===== config.mk =====
export PLATFORM = ihp-sg13g2
export DESIGN_NAME = mux_scan_sequencer
export DESIGN_NICKNAME = d
export VERILOG_FILES = /design/src/rtl/mux_scan_sequencer.sv
export SDC_FILE = /design/constraint.sdc
export NUM_CORES = 1
export LEC_CHECK = 0
export ABC_CLOCK_PERIOD_IN_PS = 1600
export BUFFER_PORTS_ARGS = -buffer_cell sg13g2_buf_2
export CAP_MARGIN = 30
export CORE_ASPECT_RATIO = 0.9
export CORE_MARGIN = 20
export CORE_UTILIZATION = 50
export DETAILED_ROUTE_END_ITERATION = 16
export PLACE_DENSITY_LB_ADDON = 0.3
export SYNTH_ARGS = -nofsm -noshare
export SYNTH_HDL_FRONTEND = slang
export SYNTH_SLANG_ARGS = --single-unit

===== constraint.sdc =====
create_clock -name i_clk -period 1.6 [get_ports i_clk]
set_clock_uncertainty 0.1 [all_clocks]
set_input_delay 0.16 -clock i_clk [delete_from_list [all_inputs] [get_ports i_clk]]
set_output_delay 0.16 -clock i_clk [all_outputs]
set_load 0.02 [all_outputs]

===== src/rtl/mux_scan_sequencer.sv =====
// Round-robin select sequencer for a 4:1 mux: settles on each channel, samples
// the mux output into a 4-bit frame and hands frames off over valid/ready.
module mux_scan_sequencer #(
  parameter int unsigned SETTLE_CYCLES = 2
) (
  input  logic       i_clk,
  input  logic       i_reset_n,
  input  logic       i_start,
  input  logic       i_cont,
  input  logic       i_mux_out,
  input  logic       i_frame_ready,
  output logic       o_ctrl1,
  output logic       o_ctrl2,
  output logic [3:0] o_frame,
  output logic       o_frame_valid,
  output logic       o_busy,
  output logic [7:0] o_frame_count
);

  localparam int unsigned CHAN_W   = 2;
  localparam int unsigned SETTLE_W = 4;
  localparam int unsigned FRAME_W  = 4;
  localparam int unsigned COUNT_W  = 8;
  localparam logic [SETTLE_W-1:0] SETTLE_INIT = SETTLE_W'(SETTLE_CYCLES);
  localparam logic [CHAN_W-1:0]   LAST_CHAN   = CHAN_W'(3);

  typedef enum logic [1:0] {
    IDLE = 2'd0,
    SCAN = 2'd1,
    WAIT = 2'd2
  } state_t;

  state_t               r_state, w_state_nxt;
  logic [CHAN_W-1:0]    r_chan, w_chan_nxt;
  logic [SETTLE_W-1:0]  r_settle, w_settle_nxt;
  logic [FRAME_W-1:0]   r_shadow, w_shadow_nxt;
  logic [FRAME_W-1:0]   r_frame, w_frame_nxt;
  logic                 r_valid, w_valid_nxt;
  logic                 r_busy;
  logic [COUNT_W-1:0]   r_count;
  logic                 w_load;
  logic                 w_xfer;

  // Next-state logic: scan sequencing, frame load and handshake bookkeeping
  always_comb begin
    w_state_nxt  = r_state;
    w_chan_nxt   = r_chan;
    w_settle_nxt = r_settle;
    w_shadow_nxt = r_shadow;
    w_frame_nxt  = r_frame;
    w_valid_nxt  = r_valid;
    w_load       = 1'b0;
    w_xfer       = r_valid & i_frame_ready;

    case (r_state)
      IDLE: begin
        w_chan_nxt = '0;
        if (i_start) begin
          w_state_nxt  = SCAN;
          w_settle_nxt = SETTLE_INIT;
        end
      end
      SCAN: begin
        if (r_settle != '0) begin
          w_settle_nxt = r_settle - SETTLE_W'(1);
        end else begin
          w_shadow_nxt[r_chan] = i_mux_out;
          if (r_chan == LAST_CHAN) begin
            if (!r_valid || i_frame_ready) begin
              w_load = 1'b1;
            end else begin
              w_state_nxt = WAIT;
            end
          end else begin
            w_chan_nxt   = r_chan + CHAN_W'(1);
            w_settle_nxt = SETTLE_INIT;
          end
        end
      end
      WAIT: begin
        if (i_frame_ready) begin
          w_load = 1'b1;
        end
      end
      default: begin
        w_state_nxt = IDLE;
        w_chan_nxt  = '0;
      end
    endcase

    // A loaded frame either chains straight into the next scan or parks in IDLE
    if (w_load) begin
      w_frame_nxt  = w_shadow_nxt;
      w_valid_nxt  = 1'b1;
      w_chan_nxt   = '0;
      w_settle_nxt = SETTLE_INIT;
      w_state_nxt  = i_cont ? SCAN : IDLE;
    end else if (w_xfer) begin
      w_valid_nxt = 1'b0;
    end
  end

  always_ff @(posedge i_clk or negedge i_reset_n) begin
    if (!i_reset_n) begin
      r_state  <= IDLE;
      r_chan   <= '0;
      r_settle <= '0;
      r_shadow <= '0;
      r_frame  <= '0;
      r_valid  <= 1'b0;
      r_busy   <= 1'b0;
      r_count  <= '0;
    end else begin
      r_state  <= w_state_nxt;
      r_chan   <= w_chan_nxt;
      r_settle <= w_settle_nxt;
      r_shadow <= w_shadow_nxt;
      r_frame  <= w_frame_nxt;
      r_valid  <= w_valid_nxt;
      r_busy   <= (w_state_nxt != IDLE);
      r_count  <= r_count + COUNT_W'(w_xfer);
    end
  end

  assign o_ctrl1       = r_chan[1];
  assign o_ctrl2       = r_chan[0];
  assign o_frame       = r_frame;
  assign o_frame_valid = r_valid;
  assign o_busy        = r_busy;
  assign o_frame_count = r_count;

endmodule


==> results.cfg, run 1 <==
[job]
max_cap_violations = 0

[hold_path]
holdCritPathClass = in2reg

[finish]
seq_area_mm2 = 0.001274
multiInputGateArea_um2 = 823.7
final_cell_area_mm2 = 0.002424
nNetsFinal = 145
diodes = 0
fillers = 209
areaGrowthSynthToFinish_pct = 11.61
drive_above_1_share_pct = 23.02

[yosys]
synth-compound-area-share_pct = 7.601
ys_types = 30
synthCells = 107
synth_comb_area_leader = simple AND/OR/NAND/NOR gates
syn_area_per_cell_um2 = 20.30
synth_xor_xnor_area_share_pct = 5.347
synthesis.nets = 113
synth_seq_cells = 26
synth_ff_type = dfrbpq_1
synth_area_leaders = dfrbpq_1 59%, mux2_1 6.7%, o21ai_1 3.8%
synth_largest_area_cell = dfrbpq_1
synth_top_area_share_pct = 58.65
synth_mux_area_share_pct = 7.602
synthSimpleGateAreaFrac_pct = 17.38
ys_seq_area_share_pct = 58.65
synth_area_mm2 = 0.002172
yosys_warnings = 1

[timing]
hold_viol = 0
period_share_pct = 86.50
min_period_ps = 1384
setup_violations = 0
fin_ws_ps = 216.0
maxSlewHeadroom_pct = 90.63
fmax_ghz = 0.7225
timing_max_transition_violations_final = 0
worst_pin_slew_ps = 235.0
rsz0062_at_grt = false
drv_fanout = 0
fin_tns_setup_ps = 0

[worst_setup_path]
worst-path-max-fanout = 6
worstPathRequired_ps = 1600
start_kind = register
arrival_ps = 1380
worstSetupPathType = reg2reg
end_kind = register

[global_routing]
grt_max_degree = 9
grt_pass1_vias = 894
use_metal4_pct = 0
gr-usage-metal2_pct = 11.12
gr-usage-metal3_pct = 7.551
grt-ovfl-total = 0
antenna_found_initial = 0
grt_pass1_wl_um = 5594
grt_most_used_layer = Metal2
grt.total_usage_pct = 4.556

[pwr]
p_int_mw = 1.529
pwr-share-comb_pct = 27.9
power_density_mw_per_mm2 = 851.3
vdd_ir_drop_max_v = 0.004117
clock_power_share_pct = 9.7
seqPwrFrac_pct = 62.4
switching_share_pct = 25.89
switching_power_uw = 534.2
total_power_mw = 2.064
p_leak_nw = 104.6

[place]
dp_worst_setup_slack_ps = 100.1
io_buffers = 21
dpl_cell_area_mm2 = 0.002351
place.gp.congestion = 0.5001
hpwl_um = 2574

[floorplan]
die_h_um = 102.5
chipWidth_um = 109.5
tap_cells = 0
start_util_pct = 55.42
core_mm2 = 0.003919
dieArea_mm2 = 0.01122
ios = 22
rows = 15

[cts]
cts_tree = done
ctsLongestPathBuffers = 2
clk_pin_slew_ps = 70
cts_resized = 0
cts_sinks = 26
clock-root-buffer = buf_2
cts_inserted_buffers = 5
htreeDepth = 2
worstSkewPairLatency_ps = 210

[routing]
wl_per_cell_um = 24.15
route.detailed.drc = 0
viasPerCell = 6.007
first_iter_violations = 41
routed_wl_um = 3357
first_pass_iters = 4
antenna_left = 0
vias = 835

[run_status]
status = complete, no violations
==> kinds of logic after synthesis <==
group                     after synthesis
muxes                                   9
DFF                                    26
xor gates and xnor gates                8
and+or+nand+nor                        39
buffers and inverters                   8
AOI/OAI and AO/OA                      17
==> sequential cells by signal (all words and copies together) (netlist names) <==
| register | cells |
|---|---|
| o_frame_valid | 1 |
| r_shadow | 4 |
| r_settle | 4 |
| r_chan | 2 |
| o_busy | 1 |
| o_frame_count | 8 |
| r_state | 2 |
| o_frame | 4 |
==> worst paths after layout <==
kind,from,to,slack [ps],cells past startpoint
max,r_settle[0]$_DFFE_PN0P_,r_settle[1]$_DFFE_PN0P_,220,5
min,i_cont,o_busy$_DFF_PN0_,40,3
max reg2reg,r_settle[0]$_DFFE_PN0P_,r_settle[1]$_DFFE_PN0P_,220,5
min reg2reg,o_frame_count[7]$_DFF_PN0_,o_frame_count[7]$_DFF_PN0_,190,1
max in group asynchronous,i_reset_n,r_settle[3]$_DFFE_PN0P_,1050,2
min in group asynchronous,i_reset_n,o_frame_count[0]$_DFF_PN0_,70,1
==> critical path: stages, from the launching register on <==
cell and delay, ps:
dfrbpq_1 220, or3_2 220, or3_1 240, o21ai_1 240, or3_1 150, mux2_1 100
==> synthesized netlist by cell type (all sizes together), types with 4 or more instances <==
cell type  count
a21oi          5
dfrbpq        26
inv            5
mux2           9
nand2          7
nand2b         4
nand4          5
nor2           7
o21ai          9
xnor2          5
==> power by group through the flow <==
stage          Clock [mW]  Sequential, mW  Combinational [mW]
3_3_place_gp            0            1.31               0.570
3_5_place_dp            0            1.31               0.577
6_report            0.200            1.29               0.576
5_1_grt             0.230            1.31               0.643
2_1_floorplan           0            1.37               0.332
4_1_cts             0.203            1.29               0.582
==> what timing repair did <==
action | CTS | global route
setup endpoints to repair | 0 | 4
setup buffers | 0 | 2
hold buffers | 0 | 0
==> through the flow <==
step	util [%]	hold WS [ps]	std cells
floorplan	-	157.0	107
global placement	60.00	169.5	130
detailed placement	60.00	171.7	130
CTS	61.44	37.85	137
global route	61.85	19.52	139
finish	61.85	40.72	139
==> cell usage in the layout (no fill, tap or decap), drive strengths merged, types with 4 or more instances in the layout <==
cell type  netlist  routed
o21ai            9       9
nor2             7       7
nand2            7       7
nand4            5       5
xnor2            5       5
dfrbpq          26      26
nand2b           4       4
buf              3      33
inv              5       7
mux2             9       9
a21oi            5       5
==> final cells by class <==
class	count	share of cell area, %
clock buffers	5	1.871
clock inverters	2	0.4491
inverters	5	1.123
multi-input cells	73	33.98
flip-flops and latches	26	52.54
repair buffers	28	10.03
==> per-layer routing <==
metal | part of all wire [%] | wire (µm) | vias to the layer above
Metal1 | - | - | 457
Metal2 | 53 | 1795 | 376
Metal3 | 46 | 1548 | 2
Metal4 | 0.42 | 14 | 0
Metal5 | 0 | 0 | -
Power figures use the tool's default switching activity.
==> inputs of run 2 (changes only) <==
Settings changed: CORE_ASPECT_RATIO 0.9 to unset.
==> run 2 against run 1 <==
Core utilization down 0.68 points. Sequential power about the same. Non-clock buffer count down 1. Critical endpoint is now o_frame[1]$_DFFE_PN0P_. Largest power group unchanged. Highest routed layer unchanged.
==> results.cfg, run 2 (synthesis gave the netlist of run 1 again) <==
[floorplan]
die_h_um = 105.9
ios = 22
chipWidth_um = 105.9
start_util_pct = 55.01
dieArea_mm2 = 0.01122
rows = 16
core_mm2 = 0.003948
tap_cells = 0

[pwr]
clock_power_share_pct = 9.5
p_int_mw = 1.526
pwr-share-comb_pct = 28.1
switching_share_pct = 26.45
switching_power_uw = 548.9
power_density_mw_per_mm2 = 859.2
seqPwrFrac_pct = 62.4
p_leak_nw = 109.6
vdd_ir_drop_max_v = 0.007280

[timing]
drv_fanout = 0
hold_viol = 0
maxSlewHeadroom_pct = 90.54
worst_pin_slew_ps = 237.2
min_period_ps = 1451
period_share_pct = 90.69
fmax_ghz = 0.6891
timing_max_transition_violations_final = 0
setup_violations = 0
rsz0062_at_grt = false
fin_tns_setup_ps = 0

[cts]
ctsLongestPathBuffers = 2
cts_tree = done
postCtsSetupBuffers = 0
cts_inserted_buffers = 5
clock-root-buffer = buf_2
cts_hold_buf = 0
cts_sinks = 26
worstSkewPairLatency_ps = 210
clk_pin_slew_ps = 80
cts_resized = 0
htreeDepth = 2

[global_routing]
antenna_found_initial = 0
grt_pass1_vias = 879
grt-ovfl-total = 0
grt_max_degree = 9
grt.total_usage_pct = 4.527
grt_pass1_wl_um = 5349

[finish]
drive_above_1_share_pct = 22.46
final_cell_area_mm2 = 0.002415
diodes = 0
mostFrequentLayoutCells = 26 x buf_2, 26 x dfrbpq_1, 9 x o21ai_1, 8 x mux2_1
areaGrowthSynthToFinish_pct = 11.19
largest_register_ffs = 8
nNetsFinal = 144

[routing]
viasPerCell = 6.275
routed_wl_um = 3404
antenna_left = 0
vias = 866
first_pass_iters = 4
first_iter_violations = 95
route.detailed.drc = 0
wl_per_cell_um = 24.67

[place]
hpwl_um = 2662
dpl_cell_area_mm2 = 0.002359
place.gp.congestion = 0.5105
io_buffers = 21

[worst_setup_path]
path_buf_inv = 1
end_kind = register
startpoint = r_settle[0]$_DFFE_PN0P_
cp_common_cell = o21ai_1
arrival_ps = 1440
r2r_start = r_settle[0]$_DFFE_PN0P_
start_kind = register
worstPathRequired_ps = 1590
crit_slowest_cell = dfrbpq_1
crit_chain = or3_2, nor3_1, o21ai_1, o21ai_1, buf_1, mux2_1
path_delay_family = simple AND/OR/NAND/NOR gates
worstSetupPathType = reg2reg
max_stage_delay_ps = 230
worst-path-max-fanout = 7

[hold_path]
min_from = i_cont
holdCritPathClass = in2reg

[run_status]
status = complete, no violations

[job]
max_cap_violations = 0
-- run 2: changes by cell type in the layout (fill, tap and decap cells not counted) --
cell   before  now
buf_2      27   26
-- run 2: final cells by class --
cell class	count	area, µm²
fillers	200	1533
flip-flops and latches	26	1274
multi-input cells	73	823.7
repair buffers	27	234.1
clock buffers	5	45.36
inverters	5	27.22
clock inverters	2	10.89
-- run 2: worst min-delay path: cells and delay by family --
| kind | cells | cell delay (ps) |
|---|---|---|
| compound gates | 1 | 50 |
| buf+inv | 2 | 90 |
-- run 2: per-layer routing --
metal / GRT usage (%) / up-vias / wire length (µm)
Metal1: - / 454 / -
Metal2: 11.31 / 389 / 1742
Metal3: 7.273 / 23 / 1595
Metal4: 0.04435 / 0 / 67
Metal5: 0 / - / 0
-- run 2: stage by stage --
stage / instances / total power [mW] / util, % / hold slack [ps] / setup WS, ps
floorplan: 107 / 1.697 / - / 157.0 / 372.6
global placement: 131 / 1.878 / 59.74 / 170.7 / 264.1
detailed placement: 131 / 1.899 / 59.74 / 172.7 / 210.1
CTS: 138 / 2.089 / 61.17 / 25.69 / 181.2
global route: 138 / 2.175 / 61.17 / 9.844 / 73.64
finish: 138 / 2.075 / 61.17 / 27.55 / 148.9
-- run 2: power groups by stage --
stage | Clock [mW] | Combinational [mW] | Sequential (mW)
2_1_floorplan | 0 | 0.332 | 1.37
3_3_place_gp | 0 | 0.570 | 1.31
3_5_place_dp | 0 | 0.581 | 1.32
4_1_cts | 0.202 | 0.589 | 1.30
5_1_grt | 0.228 | 0.637 | 1.31
6_report | 0.198 | 0.582 | 1.29
-- run 2: path summary, 6_finish.rpt --
| check | to | slack (ps) | cells past startpoint |
|---|---|---|---|
| max | o_frame[1]$_DFFE_PN0P_ | 150 | 6 |
| min | o_busy$_DFF_PN0_ | 30 | 3 |
| max reg2reg | o_frame[1]$_DFFE_PN0P_ | 150 | 6 |
| min reg2reg | o_frame_count[7]$_DFF_PN0_ | 190 | 1 |
| max in group asynchronous | r_chan[1]$_DFFE_PN0P_ | 1010 | 2 |
| min in group asynchronous | o_frame_count[1]$_DFF_PN0_ | 70 | 1 |
==> inputs of run 3 (changes only) <==
Settings changed: ABC_AREA set to 1, ABC_CLOCK_PERIOD_IN_PS 1600 to 1900.
Clock period 1.6 ns to 1.9 ns, I/O delays scaled along.
==> run 3 against run 2 <==
Via count rose by 1.5%. Largest power group unchanged. Sequential power fell by 15%. Count of clock-buffer cells in the layout did not move. Setup slack improved by 440 ps. Highest routed layer unchanged. Register-to-register slack improved by 440 ps. Non-clock buffer count fell by 2. Final cell count rose by 17%.
==> results.cfg, run 3 <==
[yosys]
synth_comb_area_leader = simple AND/OR/NAND/NOR gates
synth_seq_cells = 26
synth_largest_area_cell = dfrbpq_1
synth-compound-area-share_pct = 6.271
synth_area_mm2 = 0.002170
ys_seq_area_share_pct = 58.70
synth_top_area_share_pct = 58.70
synthTopCellsByCount = 26 x dfrbpq_1, 24 x nand2_1, 13 x inv_1
synthCells = 130
ys_types = 19
synth.most_common_cell = dfrbpq_1
synthSimpleGateAreaFrac_pct = 26.92
synthesis.nets = 136
synth_xor_xnor_area_share_pct = 2.676
synth_mux_area_share_pct = 0
synth_ff_type = dfrbpq_1
synth_area_leaders = dfrbpq_1 59%, nand2_1 8.0%, nand3_1 4.2%
syn_area_per_cell_um2 = 16.69
yosys_warnings = 1

[floorplan]
dieArea_mm2 = 0.01121
die_h_um = 105.9
core_mm2 = 0.003948
chipWidth_um = 105.9
start_util_pct = 54.96
ios = 22
rows = 16
tap_cells = 0

[finish]
fillers = 225
drive_above_1_share_pct = 26.71
mostFrequentLayoutCells = 26 x buf_2, 26 x dfrbpq_1, 24 x nand2_1, 15 x inv_1
seq_area_mm2 = 0.001274
fin_util_pct = 61.58
nNetsFinal = 167
largest_register_ffs = 8
areaGrowthSynthToFinish_pct = 12.04
diodes = 0
multiInputGateArea_um2 = 778.4
stdcell_count = 161

[pwr]
p_leak_nw = 105.4
power_density_mw_per_mm2 = 737.1
vdd_ir_drop_max_v = 0.006591
total_power_mw = 1.792

[routing]
vias = 879
wl_per_cell_um = 21.20
route.detailed.drc = 0
metal2_length_um = 1897
wl_metal4_um = 37
antenna_left = 0
dr_wl_metal3_um = 1479
routed_wl_um = 3414
first_pass_iters = 4
viasPerCell = 5.460
first_iter_violations = 48

[worst_setup_path]
start_kind = register
crit_slowest_cell = dfrbpq_1
end_kind = register
path_buf_inv = 1
arrival_ps = 1300
crit_chain = nor2_2, nand2b_2, nor2_2, nand2_2, nand2_2, nand2_2, buf_1, nand3_1, nand2_1
worstPathRequired_ps = 1880
cp_common_cell = nand2_2
max_stage_delay_ps = 240
path_delay_family = simple AND/OR/NAND/NOR gates
worst-path-max-fanout = 7
worstSetupPathType = reg2reg

[cts]
cts_tree = done
htreeDepth = 2
worstSkewPairLatency_ps = 200
postCtsSetupBuffers = 0
clk_pin_slew_ps = 80
clock-root-buffer = buf_2
ctsLongestPathBuffers = 2
cts_hold_buf = 0
cts_inserted_buffers = 5
cts_sinks = 26
cts_resized = 0

[global_routing]
grt_max_degree = 9
grt_pass1_wl_um = 5637
antenna_found_initial = 0
grt-ovfl-total = 0
grt.total_usage_pct = 4.650
grt_pass1_vias = 916

[run_status]
status = complete, no violations

[timing]
period_share_pct = 69.20
min_period_ps = 1315
maxSlewHeadroom_pct = 90.75
fin_tns_setup_ps = 0
drv_fanout = 0
fmax_ghz = 0.7606
setup_violations = 0
rsz0062_at_grt = false
worst_pin_slew_ps = 231.8
hold_viol = 0
timing_max_transition_violations_final = 0

[place]
place.gp.congestion = 0.4854
dp_cells = 154
io_buffers = 21
hpwl_um = 2710

[job]
max_cap_violations = 0

[hold_path]
holdCritPathClass = in2async
-- run 3: cells by family after synthesis --
logic type      Yosys count
simple gates             67
flops                    26
buf+inv                  18
compound gates           15
xor+xnor                  4
-- run 3: cell type report --
class	instances	share of cell area [%]
sequential	26	52.39
multi-input combinational	86	32.01
timing repair buffer	25	9.030
inverter	17	4.254
clock buffer	5	1.866
clock inverter	2	0.4478
-- run 3: layer usage --
layer   global-route usage [%]  share of wire, %  vias up
Metal5                       0                 0        -
Metal4                       0               1.1        0
Metal3                   7.471                43        8
Metal2                   11.66                56      383
Metal1                       -                 -      488
-- run 3: worst paths after layout --
kind / startpoint / end / slack, ps / depth (start not counted)
worst max-delay path: r_settle[0]$_DFFE_PN0P_ / r_chan[1]$_DFFE_PN0P_ / 590 / 9
worst min register to register: o_frame_count[3]$_DFF_PN0_ / o_frame_count[3]$_DFF_PN0_ / 210 / 2
max in group asynchronous: i_reset_n / o_frame_valid$_DFFE_PN0P_ / 1320 / 2
worst max register to register: r_settle[0]$_DFFE_PN0P_ / r_chan[1]$_DFFE_PN0P_ / 590 / 9
min in group i_clk: i_cont / r_state[0]$_DFF_PN0_ / 80 / 3
worst min-delay path: i_reset_n / o_frame[3]$_DFFE_PN0P_ / 80 / 1
-- run 3: power by group --
group / total [mW] / internal [mW] / switching (mW)
registers: 1.10 / 1.01 / 0.0862
logic: 0.530 / 0.213 / 0.317
clock network: 0.165 / 0.0562 / 0.108
-- run 3: metrics by stage --
step / worst slack (ps) / area [µm²] / hold WS [ps]
3_3_place_gp: 708.7 / 2375 / 181.0
5_1_grt: 471.4 / 2431 / 60.24
3_5_place_dp: 626.4 / 2375 / 187.9
6_report: 585.3 / 2431 / 75.26
4_1_cts: 594.5 / 2431 / 64.72
2_1_floorplan: 799.5 / 2170 / 167.2
-- run 3: worst reg2reg max path, stage by stage (launching register included) --
cell and delay [ps]:
dfrbpq_1 240, nor2_2 90, nand2b_2 90, nor2_2 110
nand2_2 110, nand2_2 50, nand2_2 90, buf_1 170
nand3_1 80, nand2_1 80
